<file path="src/rtl/vend_pkg.sv">
// Shared definitions for the candy-vending customer and the vending machine:
// coin values, default price, error codes, FSM encoding and small helpers.
package vend_pkg;

    localparam int NICKEL_CENTS  = 5;
    localparam int DIME_CENTS    = 10;
    localparam int QUARTER_CENTS = 25;
    localparam int DEFAULT_PRICE = 25;

    typedef enum logic [1:0] {
        ERR_NONE    = 2'b00,
        ERR_FUNDS   = 2'b01,
        ERR_TIMEOUT = 2'b10,
        ERR_CHANGE  = 2'b11
    } err_e;

    typedef enum logic [2:0] {
        ST_IDLE,
        ST_CHECK,
        ST_INSERT,
        ST_GAP,
        ST_WAIT_VEND,
        ST_THANK,
        ST_DONE
    } state_e;

    typedef enum logic [1:0] {
        COIN_NONE,
        COIN_NICKEL,
        COIN_DIME,
        COIN_QUARTER
    } coin_e;

    // Largest coin first, so the purchase uses as few coins as possible.
    function automatic coin_e pick_coin(logic [2:0] n, logic [2:0] d, logic [1:0] q);
        if (q != 2'd0)      return COIN_QUARTER;
        else if (d != 3'd0) return COIN_DIME;
        else if (n != 3'd0) return COIN_NICKEL;
        else                return COIN_NONE;
    endfunction

    // Wallet total; the largest wallet (7 nickels, 7 dimes, 3 quarters) is 180 cents.
    function automatic logic [7:0] wallet_cents(logic [2:0] n, logic [2:0] d, logic [1:0] q);
        return 8'(n) * 8'(NICKEL_CENTS) + 8'(d) * 8'(DIME_CENTS) + 8'(q) * 8'(QUARTER_CENTS);
    endfunction

    function automatic logic [6:0] coin_cents(coin_e c);
        case (c)
            COIN_QUARTER: return 7'(QUARTER_CENTS);
            COIN_DIME:    return 7'(DIME_CENTS);
            COIN_NICKEL:  return 7'(NICKEL_CENTS);
            default:      return 7'd0;
        endcase
    endfunction

endpackage

</file>
<file path="src/rtl/vend_customer_if.sv">
// Customer <-> machine signal bundle. The master side is the customer FSM,
// the slave side is the machine (or the environment driving the customer).
interface vend_customer_if;
    import vend_pkg::*;

    logic       start;
    logic [2:0] nickel_cnt;
    logic [2:0] dime_cnt;
    logic [1:0] quarter_cnt;
    logic       candy_in;
    logic       nickel_ret_in;
    logic [1:0] dime_ret_in;
    logic       nickel_out;
    logic       dime_out;
    logic       quarter_out;
    logic       thanks_out;
    logic       busy;
    logic       done;
    logic [5:0] change_cents;
    logic       vend_ok;
    err_e       err;

    modport master (
        input  start, nickel_cnt, dime_cnt, quarter_cnt,
        input  candy_in, nickel_ret_in, dime_ret_in,
        output nickel_out, dime_out, quarter_out, thanks_out,
        output busy, done, change_cents, vend_ok, err
    );

    modport slave (
        output start, nickel_cnt, dime_cnt, quarter_cnt,
        output candy_in, nickel_ret_in, dime_ret_in,
        input  nickel_out, dime_out, quarter_out, thanks_out,
        input  busy, done, change_cents, vend_ok, err
    );

endinterface

</file>
<file path="src/rtl/vend_change_decode.sv">
// Decodes the machine's change report into cents. Dime change is thermometer
// coded (00, 01, 11); 10 is flagged illegal but still decodes as one dime.
module vend_change_decode
    import vend_pkg::*;
(
    input  logic       nickel_ret_in,
    input  logic [1:0] dime_ret_in,
    output logic [5:0] change_cents,
    output logic       illegal
);

    logic [1:0] dime_count;

    // Pure decode of the change strobe fields.
    always_comb begin
        // NOTE: every output is assigned on every path through always_comb, so no latch is inferred.
        dime_count   = 2'(dime_ret_in[0]) + 2'(dime_ret_in[1]);
        change_cents = (nickel_ret_in ? 6'(NICKEL_CENTS) : 6'd0) + 6'(dime_count) * 6'(DIME_CENTS);
        illegal      = (dime_ret_in == 2'b10);
    end

endmodule

</file>
<file path="src/rtl/vend_customer.sv">
// Customer side of a candy purchase: checks the wallet, feeds coins one at a
// time (largest first, one idle cycle between coins) until the price is met,
// waits for the candy strobe, acknowledges it and reports change and status.
module vend_customer
    import vend_pkg::*;
#(
    parameter int PRICE        = DEFAULT_PRICE,
    parameter int VEND_TIMEOUT = 8
) (
    input logic             clk,
    input logic             rst_n,
    vend_customer_if.master bus
);

    localparam int               CNT_W       = $clog2(VEND_TIMEOUT + 1);
    localparam logic [7:0]       PRICE_CENTS = 8'(PRICE);
    localparam logic [CNT_W-1:0] LAST_WAIT   = CNT_W'(VEND_TIMEOUT - 1);

    state_e           state;
    logic [2:0]       n_left;
    logic [2:0]       d_left;
    logic [1:0]       q_left;
    logic [6:0]       paid;
    logic [CNT_W-1:0] wait_cnt;

    logic [5:0] ret_cents;
    logic       ret_illegal;
    coin_e      next_coin;
    logic       funds_ok;
    logic       need_more;
    logic       insert_now;

    vend_change_decode u_change (
        .nickel_ret_in (bus.nickel_ret_in),
        .dime_ret_in   (bus.dime_ret_in),
        .change_cents  (ret_cents),
        .illegal       (ret_illegal)
    );

    // Next-coin choice and the two conditions that lead into INSERT.
    always_comb begin
        next_coin  = pick_coin(n_left, d_left, q_left);
        funds_ok   = wallet_cents(n_left, d_left, q_left) >= PRICE_CENTS;
        need_more  = {1'b0, paid} < PRICE_CENTS;
        insert_now = (state == ST_CHECK && funds_ok) || (state == ST_GAP && need_more);
    end

    // Purchase FSM with all outputs registered; pulses default low each cycle.
    always_ff @(posedge clk or negedge rst_n) begin
        if (!rst_n) begin
            state            <= ST_IDLE;
            n_left           <= '0;
            d_left           <= '0;
            q_left           <= '0;
            paid             <= '0;
            wait_cnt         <= '0;
            bus.nickel_out   <= 1'b0;
            bus.dime_out     <= 1'b0;
            bus.quarter_out  <= 1'b0;
            bus.thanks_out   <= 1'b0;
            bus.busy         <= 1'b0;
            bus.done         <= 1'b0;
            bus.change_cents <= '0;
            bus.vend_ok      <= 1'b0;
            bus.err          <= ERR_NONE;
        end else begin
            // NOTE: non-blocking assignments here, so every branch sees the pre-edge state and later assignments win.
            bus.nickel_out  <= 1'b0;
            bus.dime_out    <= 1'b0;
            bus.quarter_out <= 1'b0;
            bus.thanks_out  <= 1'b0;
            bus.done        <= 1'b0;

            case (state)
                ST_IDLE: begin
                    if (bus.start) begin
                        n_left           <= bus.nickel_cnt;
                        d_left           <= bus.dime_cnt;
                        q_left           <= bus.quarter_cnt;
                        paid             <= '0;
                        bus.change_cents <= '0;
                        bus.vend_ok      <= 1'b0;
                        bus.err          <= ERR_NONE;
                        bus.busy         <= 1'b1;
                        state            <= ST_CHECK;
                    end
                end
                ST_CHECK: begin
                    if (!funds_ok) begin
                        bus.err  <= ERR_FUNDS;
                        bus.done <= 1'b1;
                        state    <= ST_DONE;
                    end
                end
                ST_INSERT: state <= ST_GAP;
                ST_GAP: begin
                    if (!need_more) begin
                        wait_cnt <= '0;
                        state    <= ST_WAIT_VEND;
                    end
                end
                ST_WAIT_VEND: begin
                    if (bus.candy_in) begin
                        bus.change_cents <= ret_cents;
                        if (ret_illegal) bus.err <= ERR_CHANGE;
                        bus.thanks_out   <= 1'b1;
                        state            <= ST_THANK;
                    end else if (wait_cnt == LAST_WAIT) begin
                        bus.err  <= ERR_TIMEOUT;
                        bus.done <= 1'b1;
                        state    <= ST_DONE;
                    end else begin
                        wait_cnt <= wait_cnt + 1'b1;
                    end
                end
                ST_THANK: begin
                    bus.vend_ok <= (bus.err == ERR_NONE) &&
                                   (({1'b0, paid} - PRICE_CENTS) == {2'b00, bus.change_cents});
                    bus.done    <= 1'b1;
                    state       <= ST_DONE;
                end
                ST_DONE: begin
                    bus.busy <= 1'b0;
                    state    <= ST_IDLE;
                end
                default: state <= ST_IDLE;
            endcase

            // Coin insertion is shared by CHECK and GAP; it overrides their state update.
            if (insert_now) begin
                state <= ST_INSERT;
                paid  <= paid + coin_cents(next_coin);
                case (next_coin)
                    COIN_QUARTER: begin
                        bus.quarter_out <= 1'b1;
                        q_left          <= q_left - 1'b1;
                    end
                    COIN_DIME: begin
                        bus.dime_out <= 1'b1;
                        d_left       <= d_left - 1'b1;
                    end
                    COIN_NICKEL: begin
                        bus.nickel_out <= 1'b1;
                        n_left         <= n_left - 1'b1;
                    end
                    default: ;
                endcase
            end
        end
    end

endmodule

</file>
<file path="src/flat_wrapper.sv">
// flat-port wrapper written by rule: the top's interface ports become plain ports
module vend_customer_flat import vend_pkg::*;
#(
    parameter int PRICE        = DEFAULT_PRICE,
    parameter int VEND_TIMEOUT = 8
)
  (clk, rst_n, bus_start, bus_nickel_cnt, bus_dime_cnt, bus_quarter_cnt, bus_candy_in, bus_nickel_ret_in, bus_dime_ret_in, bus_nickel_out, bus_dime_out, bus_quarter_out, bus_thanks_out, bus_busy, bus_done, bus_change_cents, bus_vend_ok, bus_err);
  vend_customer_if bus_i ();
  input logic clk;
  input logic rst_n;
  input wire logic [$bits(bus_i.start)-1:0] bus_start;
  input wire logic [$bits(bus_i.nickel_cnt)-1:0] bus_nickel_cnt;
  input wire logic [$bits(bus_i.dime_cnt)-1:0] bus_dime_cnt;
  input wire logic [$bits(bus_i.quarter_cnt)-1:0] bus_quarter_cnt;
  input wire logic [$bits(bus_i.candy_in)-1:0] bus_candy_in;
  input wire logic [$bits(bus_i.nickel_ret_in)-1:0] bus_nickel_ret_in;
  input wire logic [$bits(bus_i.dime_ret_in)-1:0] bus_dime_ret_in;
  output wire logic [$bits(bus_i.nickel_out)-1:0] bus_nickel_out;
  output wire logic [$bits(bus_i.dime_out)-1:0] bus_dime_out;
  output wire logic [$bits(bus_i.quarter_out)-1:0] bus_quarter_out;
  output wire logic [$bits(bus_i.thanks_out)-1:0] bus_thanks_out;
  output wire logic [$bits(bus_i.busy)-1:0] bus_busy;
  output wire logic [$bits(bus_i.done)-1:0] bus_done;
  output wire logic [$bits(bus_i.change_cents)-1:0] bus_change_cents;
  output wire logic [$bits(bus_i.vend_ok)-1:0] bus_vend_ok;
  output wire logic [$bits(bus_i.err)-1:0] bus_err;
  assign bus_i.start = bus_start;
  assign bus_i.nickel_cnt = bus_nickel_cnt;
  assign bus_i.dime_cnt = bus_dime_cnt;
  assign bus_i.quarter_cnt = bus_quarter_cnt;
  assign bus_i.candy_in = bus_candy_in;
  assign bus_i.nickel_ret_in = bus_nickel_ret_in;
  assign bus_i.dime_ret_in = bus_dime_ret_in;
  assign bus_nickel_out = bus_i.nickel_out;
  assign bus_dime_out = bus_i.dime_out;
  assign bus_quarter_out = bus_i.quarter_out;
  assign bus_thanks_out = bus_i.thanks_out;
  assign bus_busy = bus_i.busy;
  assign bus_done = bus_i.done;
  assign bus_change_cents = bus_i.change_cents;
  assign bus_vend_ok = bus_i.vend_ok;
  assign bus_err = bus_i.err;
  vend_customer #(.PRICE(PRICE), .VEND_TIMEOUT(VEND_TIMEOUT)) u_core (.clk(clk), .rst_n(rst_n), .bus(bus_i));
endmodule
</file>
<file path="config.mk">
export PLATFORM = asap7
export DESIGN_NAME = vend_customer_flat
export DESIGN_NICKNAME = d
export VERILOG_FILES = /design/src/rtl/vend_pkg.sv /design/src/rtl/vend_customer_if.sv /design/src/rtl/vend_change_decode.sv /design/src/rtl/vend_customer.sv /design/src/flat_wrapper.sv
export SDC_FILE = /design/constraint.sdc
export NUM_CORES = 1
export LEC_CHECK = 0
export BUFFER_PORTS_ARGS = -buffer_cell BUFx2_ASAP7_75t_R
export CAP_MARGIN = 15
export CORE_ASPECT_RATIO = 0.75
export CORE_MARGIN = 1
export CORE_UTILIZATION = 54
export CORNER = WC
export DETAILED_ROUTE_END_ITERATION = 8
export PLACE_DENSITY = 0.79
export SLEW_MARGIN = 20
export SYNTH_ARGS = -nofsm -noshare
export SYNTH_HDL_FRONTEND = slang
export SYNTH_SLANG_ARGS = --single-unit
</file>
<file path="constraint.sdc">
# times in ps, capacitances in fF
create_clock -name clk -period 710 [get_ports clk]
set_input_delay 0 -clock clk [delete_from_list [all_inputs] [get_ports clk]]
set_output_delay 0 -clock clk [all_outputs]
set_load 1 [all_outputs]
</file>
==> impl_summary.log, run 1 <==
INFO  metric run_status = finished, final reports clean
INFO  metric crit_fanout = 14
INFO  metric post-route-period-util = 93.83%
INFO  metric critical_path_required = 789 ps
INFO  metric max-clock-path-buffers = 2
INFO  metric number_of_max_slew_violations_in_the_final_report = 0
INFO  metric crit_path_frequent_cell = FAx1_ASAP7_75t_R
INFO  metric die_width = 11.62 um
INFO  metric ys_ff_latch = 36
INFO  metric vdd.ir_drop.worst = 2.874 mV
INFO  metric crit_buf_inv = 1
INFO  metric worstSetupPathType = flop to flop
INFO  metric max_slew_margin = 40.07%
INFO  metric first_global_vias = 2,639
INFO  metric global_route.usage.total = 8.631%
INFO  metric area_delta_synth_final = 20.47%
INFO  metric synthesis.instances = 284
INFO  metric setup_viol = 0
INFO  metric power.density = 8152 mW/mm2
INFO  metric whs = 8.724 ps
INFO  metric drt-vias-per-instance = 6.727
INFO  metric first_pass_iters = 4
INFO  metric arrival = 745 ps
INFO  metric clkSlewWorstSetupHoldPaths = 56 ps
INFO  metric rsz_0062_raised_after_global_routing = false
INFO  metric synth_top_cell_area_share = 36.42%
INFO  metric endpoint_kind = flop
INFO  metric floorplan.rows = 26
INFO  metric final_net_count = 402
INFO  metric routed-via-count = 2,913
INFO  metric leftover_overflow_at_the_end_of_global_routing = 0
INFO  metric post_route_cells_drive_above_1_share = 38.06%
INFO  metric finalWirelength = 745 um
INFO  metric synth.top_cells.by_area = DFFASRHQNx1_ASAP7_75t_R (36%), AO21x1_ASAP7_75t_R (6.1%), AND3x1_ASAP7_75t_R (5.4%)
INFO  metric io-pin-count = 30
INFO  metric critical_path.top_delay_family = compound AO/OA/AOI/OAI gates
INFO  metric synth_cell_types = 39
INFO  metric drt_iter0_markers = 100
INFO  metric grt_pass1_wl = 1206 um
INFO  metric dp_hpwl = 532 um
INFO  metric worst_slew_pin_slew = 191.8 ps
INFO  metric synth-warning-count = 1
INFO  metric num_antenna_cells = 0
INFO  metric buffer_ports.inserted = 28
INFO  metric clockRootBuffer = BUFx2_ASAP7_75t_R
INFO  metric synth_top_flop_cell = DFFASRHQNx1_ASAP7_75t_R
INFO  metric worstSkewPairLatency = 83 ps
INFO  metric finalClockSkew = 9.961 ps
INFO  metric post_synthesis_cell_area = 37.47 um2
INFO  metric finalSetupTns = 0 ps
INFO  metric route.detailed.drc = 0
INFO  metric cellLeakagePower = 445.1 nW
INFO  metric grt_max_degree = 37
INFO  metric hold_viol = 0
INFO  metric worst_path_max_delay_cell = DFFASRHQNx1_ASAP7_75t_R
INFO  metric final_critical_path_time_including_i_o_delays_and_setup = 666.2 ps
INFO  metric tritoncts = done
INFO  metric floorplan.die.height = 9.214 um
INFO  metric core_region_area = 67.10 um2
INFO  metric detail-route-antenna-nets = 0
INFO  metric synthArstFlopShare = 100.0%
INFO  metric tritoncts_buffers = 5
INFO  metric ys_seq_area_share = 36.42%
INFO  metric h-tree-depth = 2
INFO  metric startpoint_type = flop
INFO  metric post_synth.cell_area_avg = 0.1319 um2
INFO  metric max_freq = 1501 MHz
INFO  metric crit_chain = FAx1, INVx1, FAx1, OR2x2, OA221x2, AO211x2, OA21x2, OA211x2, OR3x1
INFO  metric drv.max_cap_violation_count = 0
INFO  metric timing.critical_path.slowest_cell_delay = 118 ps
INFO  metric wl_per_cell = 1.721 um
INFO  metric fp.dieArea = 107.0 um2
INFO  metric starting_utilization_of_the_core_area = 55.85%
INFO  metric worst_hold_path_type = input port to flop
INFO  metric synth.largest_area_cell = DFFASRHQNx1_ASAP7_75t_R
INFO  metric fillCellCount = 377
INFO  metric cts.sink_count = 36
INFO  metric place.gp.congestion = 0.5257
==> power by group <==
part	switching [mW]	leakage [nW]	internal [mW]
Clock	0.0173	11.4	0.0114
Combinational	0.118	357	0.125
Sequential	0.0265	76.9	0.0695
Total	0.162	445	0.206
==> kinds of logic after synthesis <==
| logic type | count (synthesis) | share of synthesized area, % |
|---|---|---|
| and+or+nand+nor | 92 | 22.53 |
| AOI/OAI and AO/OA | 78 | 23.07 |
| buffers and inverters | 58 | 9.300 |
| DFF | 36 | 36.42 |
| xor gates and xnor gates | 10 | 4.280 |
| adders and majority gates | 8 | 4.163 |
| other | 2 | 0.2335 |
==> cell usage in the layout, fill, tap and decap left out, types with 2 or more instances in the layout <==
cell / instances
TIEHIx1_ASAP7_75t_R: 36
NOR2x1_ASAP7_75t_R: 11
DFFASRHQNx1_ASAP7_75t_R: 36
OA211x2_ASAP7_75t_R: 14
XOR2x2_ASAP7_75t_R: 5
AND4x1_ASAP7_75t_R: 4
AO21x2_ASAP7_75t_R: 2
BUFx2_ASAP7_75t_R: 75
AO32x1_ASAP7_75t_R: 6
AND3x1_ASAP7_75t_R: 23
AOI21x1_ASAP7_75t_R: 2
OR3x1_ASAP7_75t_R: 9
AO21x1_ASAP7_75t_R: 26
INVx1_ASAP7_75t_R: 38
BUFx10_ASAP7_75t_R: 3
AND2x2_ASAP7_75t_R: 8
OR2x2_ASAP7_75t_R: 9
OAI21x1_ASAP7_75t_R: 10
NAND2x1_ASAP7_75t_R: 20
OA21x2_ASAP7_75t_R: 11
FAx1_ASAP7_75t_R: 7
NOR3x1_ASAP7_75t_R: 2
OR4x1_ASAP7_75t_R: 2
XNOR2x2_ASAP7_75t_R: 5
==> path summary, 6_finish.rpt <==
path	cells after the start	end	slack (ps)	startpoint
worst max register to register	9	u_core.n_left[1]	44	u_core.q_left[1]
worst min-delay path	4	u_core.q_left[1]	9	bus_quarter_cnt[1]
worst max-delay path	9	u_core.n_left[1]	44	u_core.q_left[1]
max in group asynchronous	8	u_core.bus.busy	564	rst_n
worst min register to register	1	u_core.bus.err[0]	91	u_core.bus.err[0]
min in group asynchronous	6	u_core.bus.change_cents[1]	10	rst_n
==> worst register-to-register path, stage delays in order (launching register included) <==
cell,delay (ps)
DFFASRHQNx1_ASAP7_75t_R,118
FAx1_ASAP7_75t_R,74
INVx1_ASAP7_75t_R,31
FAx1_ASAP7_75t_R,108
OR2x2_ASAP7_75t_R,54
OA221x2_ASAP7_75t_R,49
AO211x2_ASAP7_75t_R,45
OA21x2_ASAP7_75t_R,68
OA211x2_ASAP7_75t_R,72
OR3x1_ASAP7_75t_R,46
==> cells in the mapped netlist, types with 2 or more instances <==
cell type,instances
INVx1_ASAP7_75t_R,38
DFFASRHQNx1_ASAP7_75t_R,36
AO21x1_ASAP7_75t_R,26
AND3x1_ASAP7_75t_R,23
NAND2x1_ASAP7_75t_R,20
OA211x2_ASAP7_75t_R,14
NOR2x1_ASAP7_75t_R,11
OA21x2_ASAP7_75t_R,11
OAI21x1_ASAP7_75t_R,10
BUFx2_ASAP7_75t_R,9
OR2x2_ASAP7_75t_R,9
OR3x1_ASAP7_75t_R,9
AND2x2_ASAP7_75t_R,8
FAx1_ASAP7_75t_R,7
AO32x1_ASAP7_75t_R,6
BUFx3_ASAP7_75t_R,6
XNOR2x2_ASAP7_75t_R,5
XOR2x2_ASAP7_75t_R,5
AND4x1_ASAP7_75t_R,4
BUFx6f_ASAP7_75t_R,4
AO21x2_ASAP7_75t_R,2
AOI21x1_ASAP7_75t_R,2
NOR3x1_ASAP7_75t_R,2
OR4x1_ASAP7_75t_R,2
==> registers in the layout, summed over array words and instances (netlist names) <==
signal	count
u_core.bus.busy	1
u_core.bus.change_cents	5
u_core.bus.dime_out	1
u_core.bus.done	1
u_core.bus.err	2
u_core.bus.nickel_out	1
u_core.bus.quarter_out	1
u_core.bus.thanks_out	1
u_core.bus.vend_ok	1
u_core.d_left	3
u_core.n_left	3
u_core.paid	7
u_core.q_left	2
u_core.state	3
u_core.wait_cnt	4
==> layout make-up <==
class | count | area (um2) | share of cell area [%]
clock inverters | 2 | 0.1604 | 0.3553
tie cells | 37 | 1.618 | 3.585
inverters | 39 | 1.720 | 3.811
clock buffers | 6 | 0.5686 | 1.260
repair buffers | 73 | 5.657 | 12.53
well taps | 52 | 1.516 | 3.359
multi-input cells | 188 | 20.25 | 44.86
flip-flops and latches | 36 | 13.65 | 30.23
==> layer usage <==
| metal | wire length (um) | share of wire [%] | vias up | global-route usage, % |
|---|---|---|---|---|
| M4 | 81 | 11 | 30 | 2.467 |
| M6 | 0 | 0 | 0 | 0 |
| M3 | 370 | 50 | 193 | 16.94 |
| M2 | 270 | 36 | 1593 | 20.41 |
| M5 | 22 | 3.0 | 0 | 2.362 |
| M7 | 0 | 0 | - | 0 |
| M1 | - | - | 1097 | - |
==> stage by stage <==
step                util (%)  setup slack [ps]  instances  cell area, um2  total power [mW]
finish                 67.28             43.77        433           45.14            0.3680
global route           67.28             24.34        433           45.14            0.3816
CTS                    66.12             21.48        427           44.37            0.3629
detailed placement     61.67             19.98        388           41.38            0.3319
global placement       61.67             38.01        388           41.38            0.3280
floorplan                  -             19.37        319           39.00            0.3106
==> timing repair <==
item                                    in CTS  in global routing
endpoints found under the setup margin       0                  5
gates resized for setup                      0                  0
hold buffers                                31                  3
setup buffers                                0                  1
endpoints found under the hold margin       51                 21
Note: power is estimated with default switching activity, not from simulation.
==> inputs of run 2 (changes only) <==
PLACE_DENSITY = 0.86   (was 0.79)
RECOVER_POWER = 25   (was not set)
==> run 2 against run 1 <==
- sequential power increased by 0.8%
- core utilization decreased by 0.52 points
- total power decreased by 0.11%
- global-route usage decreased by 0.10 points
- routed wire length decreased by 1.7%
- critical path depth increased by 1
- clock power decreased by 2%
- final area decreased by 0.78%
- largest power group unchanged
- highest routed layer unchanged
==> impl_summary.log, run 2 (synthesis gave the netlist of run 1 again) <==
INFO  metric total_power = 0.3676 mW
INFO  metric io-pin-count = 30
INFO  metric post-route-period-util = 96.96%
INFO  metric num_antenna_cells = 0
INFO  metric max-clock-path-buffers = 2
INFO  metric drt-vias-per-instance = 6.756
INFO  metric detail-route-antenna-nets = 0
INFO  metric final_net_count = 400
INFO  metric vdd.ir_drop.worst = 3.123 mV
INFO  metric finalWirelength = 732 um
INFO  metric crit_buf_inv = 2
INFO  metric max_slew_margin = 41.57%
INFO  metric cts_repair_resize_count = 0
INFO  metric largest_register_ff_count = 7
INFO  metric layout.cells.most_common_list = BUFx2_ASAP7_75t_R (75), INVx1_ASAP7_75t_R (38), DFFASRHQNx1_ASAP7_75t_R (36), TIEHIx1_ASAP7_75t_R (36), AO21x1_ASAP7_75t_R (26)
INFO  metric registers.top_by_ff_count = u_core.paid
INFO  metric area_delta_synth_final = 19.53%
INFO  metric finish.instance_area = 44.79 um2
INFO  metric dp_hpwl = 540.2 um
INFO  metric crit_chain = FAx1, INVx1, FAx1, BUFx3, OR2x2, OA221x2, AO211x2, OAI21x1, OA21x2, AO32x1
INFO  metric grt_max_degree = 37
INFO  metric clockRootBuffer = BUFx2_ASAP7_75t_R
INFO  metric dpl-instance-area = 41.31 um2
INFO  metric global_route.usage.total = 8.529%
INFO  metric reg.largest.list = u_core.paid x7, u_core.bus.change_cents x5, u_core.wait_cnt x4
INFO  metric critical_path_required = 769 ps
INFO  metric place.gp.congestion = 0.5454
INFO  metric starting_utilization_of_the_core_area = 55.85%
INFO  metric floorplan.die.height = 9.214 um
INFO  metric final_critical_path_time_including_i_o_delays_and_setup = 688.4 ps
INFO  metric post_route_cells_drive_above_1_share = 37.73%
INFO  metric endpoint_kind = flop
INFO  metric routed-via-count = 2,912
INFO  metric grt.m3_usage = 16.51%
INFO  metric wl_per_cell = 1.698 um
INFO  metric setup_viol = 0
INFO  metric h-tree-depth = 2
INFO  metric buffer_ports.inserted = 28
INFO  metric leftover_overflow_at_the_end_of_global_routing = 0
INFO  metric timing.critical_path.slowest_cell_delay = 133 ps
INFO  metric gr-usage-m4 = 2.355%
INFO  metric cts.sink_count = 36
INFO  metric drv.max_cap_violation_count = 0
INFO  metric crit_path_frequent_cell = FAx1_ASAP7_75t_R
INFO  metric clkSlewWorstSetupHoldPaths = 49 ps
INFO  metric finalClockSkew = 10.29 ps
INFO  metric layer_with_the_highest_usage = M2
INFO  metric floorplan.rows = 26
INFO  metric first_pass_iters = 4
INFO  metric core_region_area = 67.10 um2
INFO  metric drt_iter0_markers = 70
INFO  metric max_freq = 1453 MHz
INFO  metric fillCellCount = 328
INFO  metric finalSetupTns = 0 ps
INFO  metric tritoncts_buffers = 5
INFO  metric worst_slew_pin_slew = 187.0 ps
INFO  metric cellLeakagePower = 437.3 nW
INFO  metric grt_pass1_wl = 1205 um
INFO  metric startpoint_type = flop
INFO  metric m2_resource_use_gr = 20.37%
INFO  metric fp.dieArea = 107.0 um2
INFO  metric rsz_0062_raised_after_global_routing = false
INFO  metric die_width = 11.62 um
INFO  metric worstSetupPathType = flop to flop
INFO  metric tritoncts = done
INFO  metric worst_hold_path_type = input port to flop
INFO  metric arrival = 747 ps
INFO  metric number_of_max_slew_violations_in_the_final_report = 0
INFO  metric run_status = finished, final reports clean
INFO  metric worst_path_max_delay_cell = DFFASRHQNx1_ASAP7_75t_R
INFO  metric hold_viol = 0
INFO  metric power.density = 8207 mW/mm2
INFO  metric first_global_vias = 2,642
INFO  metric worstSkewPairLatency = 83 ps
INFO  metric crit_fanout = 16
INFO  metric route.detailed.drc = 0
INFO  metric critical_path.top_delay_family = compound AO/OA/AOI/OAI gates
INFO  metric mostFrequentLayoutCell = BUFx2_ASAP7_75t_R
## run 2: changes by cell type in the layout (fill, tap and decap cells not counted)
| cell | change |
|---|---|
| BUFx10_ASAP7_75t_R | -1 |
| BUFx3_ASAP7_75t_R | +1 |
| BUFx6f_ASAP7_75t_R | -1 |
| INVx4_ASAP7_75t_R | -1 |
## run 2: through the flow
stage | hold slack [ps] | worst slack [ps] | cells | utilization [%]
6_report | 4.002 | 21.58 | 431 | 66.75
5_1_grt | 0.1552 | 3.008 | 431 | 66.75
4_1_cts | 0.6674 | 6.114 | 424 | 65.78
3_5_place_dp | 41.81 | 6.888 | 387 | 61.56
3_3_place_gp | 41.53 | 24.26 | 387 | 61.56
2_1_floorplan | -28.25 | 19.37 | 319 | -
## run 2: final timing paths
check	start	end	slack, ps	cells after the start
max in group asynchronous	rst_n	u_core.n_left[2]	575	7
min in group asynchronous	rst_n	u_core.paid[0]	20	6
min	bus_nickel_cnt[2]	u_core.n_left[2]	4	4
max reg2reg	u_core.n_left[2]	u_core.d_left[2]	22	10
max	u_core.n_left[2]	u_core.d_left[2]	22	10
min reg2reg	u_core.bus.err[0]	u_core.bus.err[0]	93	1
## run 2: layout make-up
type / instances / area [um2] / area share, %
tie cells: 37 / 1.618 / 3.613
multi-input cells: 188 / 20.25 / 45.21
well taps: 52 / 1.516 / 3.385
flip-flops and latches: 36 / 13.65 / 30.47
repair buffers: 71 / 5.322 / 11.88
clock inverters: 1 / 0.07290 / 0.1628
clock buffers: 7 / 0.6415 / 1.432
inverters: 39 / 1.720 / 3.841
## run 2: what timing repair did
item | 4_1_cts | 5_1_grt
setup buffers | 0 | 1
endpoints found under the setup margin | 0 | 15
hold endpoints to repair | 50 | 10
hold buffers | 29 | 4
## run 2: layer usage
metal	up-vias	wire, um
M6	0	0
M7	-	0
M3	234	355
M2	1551	248
M4	35	101
M5	0	27
M1	1092	-
## run 2: where the power goes
part,switching (mW),internal (mW)
registers,0.0273,0.0695
clock network,0.0162,0.0118
logic,0.117,0.125
total,0.160,0.207
## run 2: worst reg2reg max path: stages, from the launching register on
cell and delay (ps):
DFFASRHQNx1_ASAP7_75t_R 133, FAx1_ASAP7_75t_R 82, INVx1_ASAP7_75t_R 33, FAx1_ASAP7_75t_R 66
BUFx3_ASAP7_75t_R 38, OR2x2_ASAP7_75t_R 36, OA221x2_ASAP7_75t_R 49, AO211x2_ASAP7_75t_R 45
OAI21x1_ASAP7_75t_R 84, OA21x2_ASAP7_75t_R 66, AO32x1_ASAP7_75t_R 37
==> inputs of run 3 (changes only) <==
SETUP_SLACK_MARGIN = 40.0   (was not set)
==> run 3 against run 2 <==
- hold slack better by 7.2 ps
- total power up 3.0%
- final area rose by 0.88%
- clock power is essentially flat
- register-to-register slack better by 28 ps
- sequential share of layout area is 0.27 points lower
- setup slack improved by 28 ps
- combinational power grew 5%
- cell count up 1.4%
- core utilization up 0.59 points
- via count increased by 0.48%
- sequential power is essentially flat
- critical path type unchanged
- critical endpoint unchanged
- largest cell class unchanged
==> impl_summary.log, run 3 (synthesis gave the netlist of run 1 again) <==
INFO  metric run_status = finished, final reports clean
INFO  metric layout.cells.most_common_list = BUFx2_ASAP7_75t_R (80), INVx1_ASAP7_75t_R (38), DFFASRHQNx1_ASAP7_75t_R (36), TIEHIx1_ASAP7_75t_R (36), AO21x1_ASAP7_75t_R (26)
INFO  metric num_antenna_cells = 0
INFO  metric max_freq = 1513 MHz
INFO  metric area_delta_synth_final = 20.58%
INFO  metric total_power = 0.3787 mW
INFO  metric hold_viol = 0
INFO  metric worst_slew_pin_slew = 183.5 ps
INFO  metric starting_utilization_of_the_core_area = 55.85%
INFO  metric cellLeakagePower = 445.0 nW
INFO  metric clockRootBuffer = BUFx2_ASAP7_75t_R
INFO  metric grt_pass1_wl = 1236 um
INFO  metric fp.dieArea = 107.0 um2
INFO  metric drt_iter0_markers = 65
INFO  metric largest_register_ff_count = 7
INFO  metric detail-route-antenna-nets = 0
INFO  metric grt_max_degree = 37
INFO  metric fillCellCount = 347
INFO  metric arrival = 723 ps
INFO  metric worst_hold_path_type = input port to flop
INFO  metric placed_instance_count = 388
INFO  metric post-route-period-util = 93.08%
INFO  metric max_slew_margin = 42.65%
INFO  metric cts.sink_count = 36
INFO  metric floorplan.rows = 26
INFO  metric first_global_vias = 2,695
INFO  metric dpl-instance-area = 41.38 um2
INFO  metric setup_viol = 0
INFO  metric clkSlewWorstSetupHoldPaths = 58 ps
INFO  metric worstSetupPathType = flop to flop
INFO  metric drt-vias-per-instance = 6.696
INFO  metric final_net_count = 406
INFO  metric h-tree-depth = 2
INFO  metric floorplan.die.height = 9.214 um
INFO  metric finalSetupTns = 0 ps
INFO  metric finalWirelength = 767 um
INFO  metric route.detailed.drc = 0
INFO  metric tritoncts_buffers = 5
INFO  metric final_cells = 437
INFO  metric dp_hpwl = 555.5 um
INFO  metric reg.largest.list = u_core.paid x7, u_core.bus.change_cents x5, u_core.wait_cnt x4
INFO  metric routed-via-count = 2,926
INFO  metric top_signal_layer_used = M5
INFO  metric max-clock-path-buffers = 2
INFO  metric buffer_ports.inserted = 28
INFO  metric m3RoutedLength = 382 um
INFO  metric drv.max_cap_violation_count = 0
INFO  metric endpoint_kind = flop
INFO  metric leftover_overflow_at_the_end_of_global_routing = 0
INFO  metric cts_repair_resize_count = 0
INFO  metric tritoncts = done
INFO  metric whs = 11.19 ps
INFO  metric registers.top_by_ff_count = u_core.paid
INFO  metric io-pin-count = 30
INFO  metric critical_path_required = 772 ps
INFO  metric core_region_area = 67.10 um2
INFO  metric wl_per_cell = 1.755 um
INFO  metric number_of_max_slew_violations_in_the_final_report = 0
INFO  metric finalClockSkew = 7.715 ps
INFO  metric power.density = 8382 mW/mm2
INFO  metric final_critical_path_time_including_i_o_delays_and_setup = 660.9 ps
INFO  metric crit_fanout = 15
INFO  metric rsz_0062_raised_after_global_routing = true
INFO  metric dr_wl_m4 = 94 um
INFO  metric finish.instance_area = 45.18 um2
INFO  metric wl_m2 = 265 um
INFO  metric worstSkewPairLatency = 82 ps
INFO  metric vdd.ir_drop.worst = 2.743 mV
INFO  metric die_width = 11.62 um
INFO  metric global_route.usage.total = 8.891%
INFO  metric post_route_cells_drive_above_1_share = 38.70%
INFO  metric mostFrequentLayoutCell = BUFx2_ASAP7_75t_R
INFO  metric place.gp.congestion = 0.5403
INFO  metric first_pass_iters = 4
INFO  metric startpoint_type = flop
[run 3: where the power goes]
| group | switching, mW | internal, mW |
|---|---|---|
| combinational | 0.121 | 0.132 |
| sequential | 0.0270 | 0.0695 |
| clock | 0.0169 | 0.0113 |
| total | 0.165 | 0.213 |
[run 3: path summary, 6_finish.rpt]
| path | depth (start not counted) | from | slack [ps] | end |
|---|---|---|---|---|
| worst max-delay path | 12 | u_core.q_left[0] | 49 | u_core.d_left[2] |
| worst min-delay path | 4 | bus_candy_in | 11 | u_core.bus.thanks_out |
| worst max register to register | 12 | u_core.q_left[0] | 49 | u_core.d_left[2] |
| worst min register to register | 1 | u_core.bus.err[0] | 89 | u_core.bus.err[0] |
| max in group asynchronous | 7 | rst_n | 588 | u_core.bus.dime_out |
| min in group asynchronous | 6 | rst_n | 13 | u_core.bus.change_cents[1] |
[run 3: final cells by class]
cell class | instances | area [um2] | area share, %
well taps | 52 | 1.516 | 3.356
flip-flops and latches | 36 | 13.65 | 30.20
multi-input cells | 188 | 20.25 | 44.82
repair buffers | 77 | 5.701 | 12.62
clock buffers | 6 | 0.5686 | 1.258
clock inverters | 2 | 0.1604 | 0.3550
inverters | 39 | 1.720 | 3.808
tie cells | 37 | 1.618 | 3.582
[run 3: what timing repair did]
item / in CTS / in global routing
pin swaps: 3 / 2
setup buffers: 3 / 4
endpoints found under the setup margin: 16 / 6
hold endpoints to repair: 50 / 36
hold buffers: 29 / 3
[run 3: routing by layer]
layer  global-route usage [%]  vias up
M1                          -     1104
M2                      20.38     1567
M4                      2.804       33
M5                      2.594        0
M6                          0        0
M7                          0        -
M3                      17.63      222
[run 3: critical path, cell delays in order, from the launching register on]
cell and delay (ps):
DFFASRHQNx1_ASAP7_75t_R 119, FAx1_ASAP7_75t_R 78, INVx1_ASAP7_75t_R 32, FAx1_ASAP7_75t_R 85, BUFx3_ASAP7_75t_R 45, BUFx2_ASAP7_75t_R 31, AO21x1_ASAP7_75t_R 37, AO32x1_ASAP7_75t_R 50
OAI21x1_ASAP7_75t_R 23, BUFx6f_ASAP7_75t_R 38, OA21x2_ASAP7_75t_R 36, AO32x1_ASAP7_75t_R 37, BUFx2_ASAP7_75t_R 28
[run 3: per-stage QoR]
stage | setup slack [ps] | utilization [%]
after floorplan | 27.18 | -
after global routing | 29.65 | 67.34
final | 49.13 | 67.34
after CTS | 40.80 | 66.34
after detailed placement | 1.794 | 61.67
after global placement | 26.77 | 61.67
